**config.mk**
```make
export PLATFORM = asap7
export DESIGN_NAME = seq_gen_controller
export DESIGN_NICKNAME = d
export VERILOG_FILES = /design/src/rtl/seq_gen_controller.sv
export SDC_FILE = /design/constraint.sdc
export NUM_CORES = 1
export LEC_CHECK = 0
export ABC_AREA = 1
export BUFFER_PORTS_ARGS = -buffer_cell BUFx2_ASAP7_75t_R
export CAP_MARGIN = 15
export CELL_PAD_IN_SITES_DETAIL_PLACEMENT = 0
export CELL_PAD_IN_SITES_GLOBAL_PLACEMENT = 1
export CORE_ASPECT_RATIO = 0.8
export CORE_MARGIN = 2
export CORE_UTILIZATION = 40
export CORNER = TC
export DETAILED_ROUTE_END_ITERATION = 8
export PLACE_DENSITY = 0.85
export SLEW_MARGIN = 20
export SYNTH_ARGS = -nofsm -noshare
export SYNTH_HDL_FRONTEND = slang
export SYNTH_SLANG_ARGS = --single-unit
```
**constraint.sdc**
```tcl
# times in ps, capacitances in fF
create_clock -name Clk -period 235 [get_ports Clk]
set_clock_uncertainty 15 [all_clocks]
set_input_delay 47 -clock Clk [delete_from_list [all_inputs] [get_ports Clk]]
set_output_delay 47 -clock Clk [all_outputs]
set_load 2 [all_outputs]
```
**src/rtl/seq_gen_controller.sv**
```systemverilog
`default_nettype none
// +----------------------------------------------------------------------------+
// | seq_gen_controller                                                         |
// | Fills the 32x4 sequence RAM with LFSR digits in 1..Max and owns its port.  |
// | Revision: 1.0                                                              |
// +----------------------------------------------------------------------------+
module seq_gen_controller #(
  parameter logic [15:0] SEED      = 16'hACE1,
  parameter logic [3:0]  MAX_TRIES = 4'd15,
  parameter logic [3:0]  FALLBACK  = 4'd1
) (
  input  logic       Clk,
  input  logic       Rst,
  input  logic       GoGen,
  input  logic [1:0] Diff,
  input  logic [4:0] Stage,
  input  logic [4:0] SeqAddr,
  input  logic [3:0] RAMDataOut,
  output logic [4:0] RAMAddr,
  output logic [3:0] RAMDataIn,
  output logic       RAMWrEn,
  output logic [3:0] RAMOutput,
  output logic       FinGen,
  output logic       Busy
);

  typedef enum logic [1:0] {
    S_IDLE  = 2'd0,
    S_DRAW  = 2'd1,
    S_WRITE = 2'd2,
    S_DONE  = 2'd3
  } state_t;

  state_t      r_state;
  logic [15:0] r_lfsr;
  logic [4:0]  r_idx;
  logic [4:0]  r_last;
  logic [3:0]  r_tries;
  logic [3:0]  r_max;

  logic        w_fb;
  logic [3:0]  w_cand;
  logic        w_candOk;
  logic [3:0]  w_diffMax;

  assign w_fb     = r_lfsr[15] ^ r_lfsr[13] ^ r_lfsr[12] ^ r_lfsr[10];
  assign w_cand   = r_lfsr[3:0];
  assign w_candOk = (w_cand != 4'd0) && (w_cand <= r_max);

  always_comb begin
    w_diffMax = 4'd4;
    case (Diff)
      2'b10:   w_diffMax = 4'd6;
      2'b11:   w_diffMax = 4'd9;
      default: w_diffMax = 4'd4;
    endcase
  end

  assign RAMAddr   = Busy ? r_idx : SeqAddr;
  assign RAMOutput = RAMDataOut;

  // Free-running so the player's timing decides where in the sequence a draw lands.
  always_ff @(posedge Clk) begin
    if (Rst) begin
      r_lfsr <= SEED;
    end else begin
      r_lfsr <= {r_lfsr[14:0], w_fb};
    end
  end

  always_ff @(posedge Clk) begin
    if (Rst) begin
      r_state   <= S_IDLE;
      RAMWrEn   <= 1'b0;
      RAMDataIn <= 4'd0;
      FinGen    <= 1'b0;
      Busy      <= 1'b0;
      r_idx     <= 5'd0;
      r_last    <= 5'd0;
      r_tries   <= 4'd0;
      r_max     <= 4'd4;
    end else begin
      RAMWrEn <= 1'b0;
      FinGen  <= 1'b0;
      case (r_state)
        S_IDLE: begin
          if (GoGen) begin
            r_max   <= w_diffMax;
            r_last  <= Stage;
            r_idx   <= 5'd0;
            r_tries <= 4'd0;
            Busy    <= 1'b1;
            r_state <= S_DRAW;
          end
        end
        S_DRAW: begin
          if (w_candOk) begin
            RAMDataIn <= w_cand;
            RAMWrEn   <= 1'b1;
            r_state   <= S_WRITE;
          end else if (r_tries == MAX_TRIES) begin
            RAMDataIn <= FALLBACK;
            RAMWrEn   <= 1'b1;
            r_state   <= S_WRITE;
          end else begin
            r_tries <= r_tries + 4'd1;
          end
        end
        S_WRITE: begin
          r_tries <= 4'd0;
          // Compare before incrementing so Stage=31 finishes without Idx wrapping.
          if (r_idx == r_last) begin
            FinGen  <= 1'b1;
            r_state <= S_DONE;
          end else begin
            r_idx   <= r_idx + 5'd1;
            r_state <= S_DRAW;
          end
        end
        S_DONE: begin
          Busy    <= 1'b0;
          r_state <= S_IDLE;
        end
        default: r_state <= S_IDLE;
      endcase
    end
  end

endmodule
`default_nettype wire

```
Word level (Yosys, flattened, before mapping)
Index checks and enable logic that the tools add are counted.
{"block": "totals", "reg_bits": 43, "output_inout_bits": 16, "word_cells": 66}
{"block": "op_classes", "add_sub_neg": 2, "magnitude_cmp": 1, "eq_ne": 12, "mux": 21, "bitwise": 5, "n_reduce_logical": 15}
{"op": "$mux 4", "count": 5}
{"op": "$mux 5", "count": 3}
{"op": "$pmux 4 s3", "count": 1}
{"op": "$pmux 5 s2", "count": 1}
{"op": "$eq 2x2->1 const B", "count": 4}
{"op": "$mux 2", "count": 4}
{"op": "$ne 2x2->1 const B", "count": 4}
{"op": "$pmux 2 s4", "count": 1}
{"op": "$pmux 4 s2", "count": 1}
{"op": "$reduce_and 2->1", "count": 4}
{"op": "$reduce_bool 2->1", "count": 3}
{"op": "$add 5x1->5 const B", "count": 1}
{"op": "$eq 5x5->1", "count": 1}
{"op": "$add 4x1->4 const B", "count": 1}
{"op": "$eq 4x4->1 const B", "count": 1}
{"op": "$le 4x4->1", "count": 1}
{"op": "$mux 1", "count": 4}
{"op": "$reduce_and 4->1", "count": 1}
{"op": "$reduce_bool 4->1", "count": 1}
{"op": "$reduce_or 2->1", "count": 2}
{"op": "$ne 3x3->1 const B", "count": 1}
{"op": "$reduce_and 3->1", "count": 1}
{"op": "$reduce_bool 3->1", "count": 1}
{"op": "$xor 1x1->1", "count": 3}
{"op": "other kinds (5)", "count": 6}

Longest topological paths before layout
Gate-level depths: netlist of the first run.
{"block": "logic_depth", "word_depth": 4, "depth_mapped": 8, "mapped_depth_nobuf": 8}

Worst setup path after synthesis of the first run
Ideal clock, no wire load.
{"block": "synth_timing", "path_type": "reg2reg", "startpoint": "register r_idx[1]", "endpoint": "register r_idx[0]", "setup_ps": 18.6, "arrival_time_ps": 219.3, "t_required_ps": 201.4, "slack_ps": -17.9, "path_stages_with_launch": 7, "n_path_buf": 0, "period_less_slack_ps": 252.9, "cell_sequence": "DFFHQNx1 > XNOR2x1 > OAI21x1 > OAI21x1 > INVx3 > OA21x2 > NOR2x2"}
{"block": "synth_via", "elab_chain_cells": 3}
{"item": "start: declaration", "line_no": "36", "rtl": "logic [4:0] r_idx;"}
{"item": "start signal: assignment", "line_no": "116", "rtl": "r_idx <= r_idx + 5'd1;"}
{"item": "$eq 5x5->1", "line_no": "112", "rtl": "if (r_idx == r_last) begin"}
{"item": "$ne 2x2->1 (no source line)"}
{"item": "$reduce_and 3->1 (no source line)"}
Every way passes these cells.
A chain may end at the register's enable or synchronous reset.

Worst setup path after layout of the first run
{"block": "layout_timing", "startpoint": "register Busy", "endpoint": "output port RAMAddr[3]"}
{"block": "layout_via", "elab_chain_cells": 1}
{"item": "start: declaration", "line_no": "24", "rtl": "output logic Busy"}
{"item": "start signal: assignment", "line_no": "77", "rtl": "Busy <= 1'b0;"}
{"item": "start signal: assignment", "line_no": "92", "rtl": "Busy <= 1'b1;"}
{"item": "start signal: assignment", "line_no": "121", "rtl": "Busy <= 1'b0;"}
{"item": "$mux 5", "line_no": "59", "rtl": "assign RAMAddr = Busy ? r_idx : SeqAddr;"}
{"item": "end: declaration", "line_no": "19", "rtl": "output logic [4:0] RAMAddr,"}
Every way passes these cells.

==> impl_results.rst, run 1 <==
.. list-table::
   :header-rows: 1

   * - Metric
     - Value
   * - Clock tree from TritonCTS
     - done
   * - Crit Path Class
     - reg -> out
   * - Result of the run
     - finished with violations
   * - Synthesized area divided by synthesized cell count
     - 0.129 µm²
   * - Critical Path Max Stage Delay
     - 61 ps
   * - Worst-case register-to-register setup slack
     - -17 ps
   * - Category of the worst setup path launch point
     - flop
   * - Flops & latches, synth
     - 42
   * - Data arrival at the endpoint of the critical path
     - roughly 200 ps
   * - Count of standard-cell rows
     - 28
   * - Wire length of the first global-routing pass
     - 931 µm
   * - Largest buffer count on any clock path
     - 2
   * - Iteration-0 DRC count of the detailed router
     - 21
   * - Final period util
     - 113%
   * - Final setup margin
     - -31.1 ps
   * - Share of cells above drive strength 1
     - a little over two fifths
   * - Global-route usage over all layers
     - under 10%
   * - First drt pass iteration count
     - 2
   * - Top Family by Delay on Critical Path
     - flip-flops
   * - Hold/Removal Path Class
     - in -> reg
   * - Layout Area Growth over Synthesis
     - 31.1%
   * - Hold violation count in the final report
     - 0
   * - Total power
     - 0.531 mW
   * - Post-layout util
     - 56.0%
   * - M3 capacity usage during global routing
     - 7.39%
   * - Die Wd
     - 14.0 µm
   * - Input/output buffers
     - 26
   * - Starting density of the core
     - between 40% and 50%
   * - Clock insertion delay at the later pin of the skew report
     - 57 ps
   * - Number of design rule violations left after detail routing
     - 0
   * - Layout Nets
     - 350
   * - Synth unique cells
     - 27
   * - Via density per instance
     - around 5.7
   * - Inserted Clock Buffers
     - 5
   * - Total vias in the final route
     - about 2,200
   * - Final setup viols
     - 21
   * - Detail Route Antenna Nets
     - 0
   * - Clock period minus final worst setup slack
     - ~270 ps
   * - Die boundary height
     - 12.0 µm
   * - Clock slew at the register clock pins of the worst setup and hold paths
     - 44 ps
   * - Most instantiated flip-flop cell in the synthesis netlist
     - DFFHQNx1
   * - Average detailed-routed wire length per instance
     - roughly 1.4 µm
   * - Vias in the first global route
     - around 2,100
   * - Fmax
     - 3760 MHz
   * - Most Crowded Layer GR
     - M2
   * - Post-synth design cell area
     - 31.9 µm²
   * - GP Congestion
     - just over 0.5
   * - Setup repair after global routing missed its margin
     - yes
   * - Power density over the cells
     - around 13,000 nW/µm²
   * - Total buffers and inverters traversed by the critical path
     - 2
   * - I/O pin count
     - 35
   * - Violated checks
     - negative setup slack
   * - Maximum number of pins on one net before global-route repair
     - 17
   * - Portion of the post-synthesis area used by sequential elements
     - between 30 and 40%
   * - Wire length reported by the detailed router
     - 556 µm
   * - Critical Path RT
     - between 150 and 200 ps
   * - Count of inserted antenna diode cells
     - 0
   * - Worst Setup Slack post-DPL
     - -8.77 ps
   * - Master cell of the clock root buffer
     - BUFx2
   * - Global routing M4 resource utilization
     - 1.80%
   * - Finished Layout Cells
     - 388
   * - Crit path capture type
     - primary output
   * - Placed wire-length estimate
     - 428 µm
   * - Critical Path, Cell by Cell
     - BUFx6f > NOR2x1 > AO21x1 > BUFx2
   * - Share of synthesized registers carrying an async set or reset
     - 0%
   * - Peak supply drop
     - around 4.6 mV
   * - CP max-delay cell
     - DFFHQNx1
   * - YS warnings
     - 1
   * - Leakage power
     - a little over 40 nW
   * - Number of max-cap violations
     - 0
   * - Slew headroom
     - 78.5%
   * - Transition time at the pin with the least slew margin
     - 68.8 ps
   * - Sink count of the clock tree
     - 42
   * - Final-report max-slew violation count
     - 0
   * - Total congestion overflow after global routing
     - 0
   * - Core area
     - roughly 75 µm²
   * - Total Die Area
     - between 150 and 200 µm²
   * - H-Tree Level Count
     - 2
   * - Critical path peak fanout
     - 11
   * - Mapped Nets
     - between 200 and 300
   * - Cell count after placement
     - 358
   * - Number of instances in the synthesized netlist
     - 247
   * - M2 capacity usage during global routing
     - 9.69%
per-stage QoR:
step	hold WS [ps]	area, µm²	TNS, ps
6_report	2.80	41.8	-300
5_1_grt	1.59	41.8	-458
4_1_cts	1.18	41.3	-271
3_5_place_dp	31.5	38.3	-115
3_3_place_gp	31.2	38.3	-70.0
2_1_floorplan	30.7	32.1	-75.9
cells in the final DEF, fill, tap and decap left out, drive strengths merged:
cell / instances
XNOR2: 5
NOR2: 33
AO32: 1
OAI21: 18
OR3: 1
AO21: 14
NAND3: 12
BUF: 99
NAND2: 22
AOI21: 17
XOR2: 4
OA21: 6
OAI22: 1
DFFHQN: 42
AND2: 3
OA211: 5
AND3: 9
INV: 40
cell families after synthesis:
kind of cell | share of synthesized area, %
buffers and inverters | 9.97
AOI/OAI and AO/OA | 21.2
DFF | 38.4
xor gates and xnor gates | 4.62
and+or+nand+nor | 25.8
cell usage after synthesis (2+ instances only):
cell | instances | area [µm²]
XNOR2x2 | 3 | 0.481
INVx1 | 31 | 1.36
NOR2x1 | 29 | 2.54
NAND2x1 | 21 | 1.84
OA21x2 | 6 | 0.612
INVx2 | 5 | 0.292
OA211x2 | 5 | 0.583
XNOR2x1 | 2 | 0.350
XOR2x2 | 4 | 0.642
DFFHQNx1 | 42 | 12.2
OAI21x1 | 18 | 2.10
NAND3x1 | 12 | 1.92
AND2x2 | 2 | 0.175
BUFx3 | 4 | 0.350
BUFx6f | 2 | 0.292
AND3x1 | 9 | 0.787
AOI21x1 | 17 | 1.98
BUFx2 | 10 | 0.729
AO21x1 | 14 | 1.22
NOR2x2 | 4 | 0.583
registers in the layout, summed over array words and instances (netlist names):
register / count
r_last: 5
RAMWrEn: 1
r_idx: 5
r_tries: 4
r_max: 3
r_state: 2
r_lfsr: 16
FinGen: 1
RAMDataIn: 4
Busy: 1
per-layer routing:
metal | wire [µm] | up-vias
M6 | 0 | 0
M5 | 17 | 0
M2 | 247 | 1160
M1 | - | 943
M7 | 0 | -
M3 | 249 | 72
M4 | 42 | 26
worst paths after layout:
kind | start | end | cells past startpoint
setup / recovery | Busy$_SDFFE_PP0P_ | RAMAddr[3] | 4
hold / removal | Rst | r_max[2]$_SDFFE_PP1P_ | 3
setup reg to reg | r_idx[3]$_SDFFE_PP0P_ | r_idx[3]$_SDFFE_PP0P_ | 7
hold reg to reg | r_lfsr[14]$_SDFF_PP0_ | r_lfsr[15]$_SDFF_PP1_ | 1
power breakdown:
part / switching (mW) / internal [mW] / total (mW)
logic: 0.0733 / 0.0711 / 0.144
registers: 0.0103 / 0.226 / 0.236
clock network: 0.0804 / 0.0698 / 0.150
worst register-to-register path, stage delays in order, from the launching register on:
cell and delay [ps]:
DFFHQNx1 64, BUFx3 24, XNOR2x2 29, NAND3x1 14, OAI21x1 40, BUFx3 34, NAND3x1 11, AOI21x1 12
repair_timing:
action / CTS / global route
hold buffers: 6 / 0
endpoints found under the hold margin: 6 / 0
pin swaps: 14 / 10
endpoints found under the setup margin: 27 / 27
gates resized for setup: 17 / 2
setup buffers: 11 / 5
layout make-up:
| type | instances | area, µm² |
|---|---|---|
| fillers | 390 | 32.9 |
| clock buffers | 6 | 0.802 |
| flip-flops and latches | 42 | 12.3 |
| inverters | 38 | 1.88 |
| clock inverters | 2 | 0.219 |
| multi-input cells | 151 | 16.9 |
| well taps | 56 | 1.63 |
| repair buffers | 93 | 8.06 |
Note: power is estimated with default switching activity, not from simulation.
==> inputs of run 2 (changes only) <==
--- a/config.mk
+++ b/config.mk
@@ -15,7 +15,7 @@
 export CORE_UTILIZATION = 40
 export CORNER = TC
 export DETAILED_ROUTE_END_ITERATION = 8
-export PLACE_DENSITY = 0.85
+export PLACE_DENSITY = 0.74
 export SLEW_MARGIN = 20
 export SYNTH_ARGS = -nofsm -noshare
 export SYNTH_HDL_FRONTEND = slang
==> constraint.sdc (replaced) <==
# times in ps, capacitances in fF
create_clock -name Clk -period 235 [get_ports Clk]
set_clock_uncertainty 15 [all_clocks]
set_input_delay 0 -clock Clk [delete_from_list [all_inputs] [get_ports Clk]]
set_output_delay 0 -clock Clk [all_outputs]
set_load 2 [all_outputs]
==> run 2 against run 1 <==
The run still ends with negative setup slack unresolved. Routed wire length fell by 0.90%. Final cell count rose by 5.4%. Die area did not move. Sequential power barely moved. Worst setup slack improved by 23 ps. Total power fell by 4.4%. First-iteration DRC count rose by 120%. Critical path depth rose by 5. Via count rose by 1.3%. Flip-flop and latch count did not move. Critical path type is now reg -> reg. Critical endpoint is now RAMDataIn[2]$_SDFFE_PP0P_. Largest cell class unchanged. Largest power group unchanged.
==> impl_results.rst, run 2 (synthesized netlist as in run 1, its figures left out) <==
.. list-table::
   :header-rows: 1

   * - Metric
     - Value
   * - Largest registers in the final layout
     - r_lfsr (16), r_idx (5), r_last (5)
   * - Number of flip-flops in the largest register
     - 16
   * - Worst slack on hold paths
     - between 2 and 2.5 ps
   * - Die boundary height
     - 12.0 µm
   * - Core area
     - 74.7 µm²
   * - Final period util
     - 103%
   * - Share of cells above drive strength 1
     - 45.9%
   * - Total power
     - 0.507 mW
   * - Sequential Power Share
     - 46.7%
   * - Final-report max-slew violation count
     - 0
   * - Inserted Clock Buffers
     - 5
   * - Worst-case register-to-register setup slack
     - -8 ps
   * - Master cell of the clock root buffer
     - BUFx2
   * - GP Congestion
     - 0.527
   * - Placed wire-length estimate
     - ~400 µm
   * - First drt pass iteration count
     - 2
   * - Average detailed-routed wire length per instance
     - 1.35 µm
   * - Iteration-0 DRC count of the detailed router
     - 47
   * - Crit Path Class
     - reg -> reg
   * - Switching power as a share of total power
     - a little under a third
   * - Layout Nets
     - 371
   * - Vias in the first global route
     - between 2,000 and 2,500
   * - Setup repair after global routing missed its margin
     - yes
   * - Layout Area Growth over Synthesis
     - 33.7%
   * - Violated checks
     - negative setup slack
   * - Wire length reported by the detailed router
     - 551 µm
   * - Data arrival at the endpoint of the critical path
     - 268 ps
   * - Starting density of the core
     - 42.7%
   * - Cell count after placement
     - 354
   * - M2 Wirelength
     - ~260 µm
   * - Maximum number of pins on one net before global-route repair
     - 21
   * - Die Wd
     - 14.0 µm
   * - Internal
     - 0.348 mW
   * - I/O pin count
     - 35
   * - Crit path capture type
     - flop
   * - Leakage power
     - 39.9 nW
   * - Number of cells on the worst reg-to-reg path
     - 9
   * - Clock period minus final worst setup slack
     - 243 ps
   * - Total Die Area
     - roughly 170 µm²
   * - Most common library cell in the layout ignoring fill and taps
     - BUFx2
   * - Number of max-cap violations
     - 0
   * - Sink count of the clock tree
     - 42
   * - Wire length of the first global-routing pass
     - 931 µm
   * - Count of inserted antenna diode cells
     - 0
   * - M3 WL
     - 239 µm
   * - Comb pwr share
     - between 20% and 30%
   * - Final setup viols
     - 14
   * - Clock tree from TritonCTS
     - done
   * - Highest-count cells in the layout ignoring fill and taps
     - BUFx2 (62), BUFx3 (52), DFFHQNx1 (40), INVx1 (31), NOR2x1 (26)
   * - Transition time at the pin with the least slew margin
     - around 86 ps
   * - Hold/Removal Path Class
     - in -> out
   * - Global-route usage over all layers
     - 4.16%
   * - Count of standard-cell rows
     - 28
   * - Total congestion overflow after global routing
     - 0
   * - Peak supply drop
     - 3.99 mV
   * - Length of routed M4 wiring
     - 36 µm
   * - Final setup margin
     - -8.13 ps
   * - Hold violation count in the final report
     - 0
   * - Clock insertion delay at the later pin of the skew report
     - 55 ps
   * - Critical path peak fanout
     - 4
   * - Detail Route Antenna Nets
     - 0
   * - Post-Place Cell Area
     - 38.0 µm²
   * - Fmax
     - 4110 MHz
   * - Critical Path RT
     - 260 ps
   * - Number of design rule violations left after detail routing
     - 0
   * - Input/output buffers
     - 26
   * - Area taken by flip-flops and latches
     - ~12 µm²
   * - Area used by multi-input combinational logic
     - 16.7 µm²
   * - Power density over the cells
     - between 10,000 and 15,000 nW/µm²
   * - Finished Layout Cells
     - 409
   * - Via density per instance
     - between 5 and 6
   * - H-Tree Level Count
     - 2
   * - Worst hold stages
     - 1
   * - Register containing the most flip-flops in the final layout
     - r_lfsr
   * - Category of the worst setup path launch point
     - flop
   * - Final standard cell area without fillers
     - between 40 and 50 µm²
   * - Fraction of power consumed by the clock network
     - between 20% and 30%
   * - Clock slew at the register clock pins of the worst setup and hold paths
     - 41 ps
   * - Largest buffer count on any clock path
     - 2
   * - Switch Pwr
     - roughly 0.16 mW
   * - Result of the run
     - finished with violations
   * - Total vias in the final route
     - between 2,000 and 2,500
   * - Post-layout util
     - 57.1%
   * - Number of fill cells in the layout
     - 418
   * - Slew headroom
     - 73.2%
## run 2: changes by cell type in the layout (fill, tap and decap cells not counted), moves of 2 or more
cell | previous run | this run
INVx1 | 28 | 31
NAND2x2 | 4 | 2
INVx2 | 7 | 4
BUFx2 | 34 | 62
INVx3 | 1 | 3
BUFx3 | 58 | 52
NAND2x1 | 18 | 20
## run 2: per-layer routing
metal	track usage, %	part of all wire, %	up-vias
M7	0	0	-
M6	0	0	0
M5	1.23	3.3	0
M4	1.59	6.5	16
M3	7.16	43	83
M2	10.4	47	1146
M1	-	-	985
## run 2: worst max-delay path: stages (launching register included)
cell      delay [ps]
DFFHQNx1          65
INVx2             20
NOR2x1            20
INVx1             13
OAI21x1           10
OAI21x1           19
AOI21x1           20
BUFx6f            22
OAI21x1           11
AOI21x1           12
## run 2: stage by stage
step                worst slack (ps)  TNS (ps)
finish                         -8.13     -79.2
global route                   -21.2      -249
CTS                            -13.0      -129
floorplan                      -16.3     -75.9
detailed placement             -10.8      -110
global placement               -9.85      -104
## run 2: final timing paths
kind,startpoint,end
hold / removal,RAMDataOut[1],RAMOutput[1]
hold reg to reg,r_lfsr[9]$_SDFF_PP0_,r_lfsr[10]$_SDFF_PP1_
setup reg to reg,r_max[0]$_SDFFE_PP0P_,RAMDataIn[2]$_SDFFE_PP0P_
setup / recovery,r_max[0]$_SDFFE_PP0P_,RAMDataIn[2]$_SDFFE_PP0P_
## run 2: timing repair
| action | 4_1_cts | 5_1_grt |
|---|---|---|
| setup buffers | 9 | 6 |
| resized for setup | 2 | 4 |
| endpoints found under the hold margin | 45 | 1 |
| pin swaps | 10 | 15 |
| gates cloned | 0 | 0 |
| hold buffers | 31 | 1 |
| setup endpoints to repair | 24 | 26 |
## run 2: power groups by stage
stage | logic (mW) | clock network (mW) | registers (mW)
CTS | 0.143 | 0.120 | 0.238
global route | 0.159 | 0.127 | 0.238
finish | 0.151 | 0.119 | 0.237
global placement | 0.129 | 0 | 0.248
floorplan | 0.0959 | 0 | 0.245
detailed placement | 0.130 | 0 | 0.248
## run 2: layout make-up
cell class / count / area share (%)
clock inverter: 2 / 0.445
sequential: 42 / 28.8
inverter: 38 / 4.27
timing repair buffer: 114 / 22.1
tap: 56 / 3.83
clock buffer: 6 / 1.33
multi-input combinational: 151 / 39.2
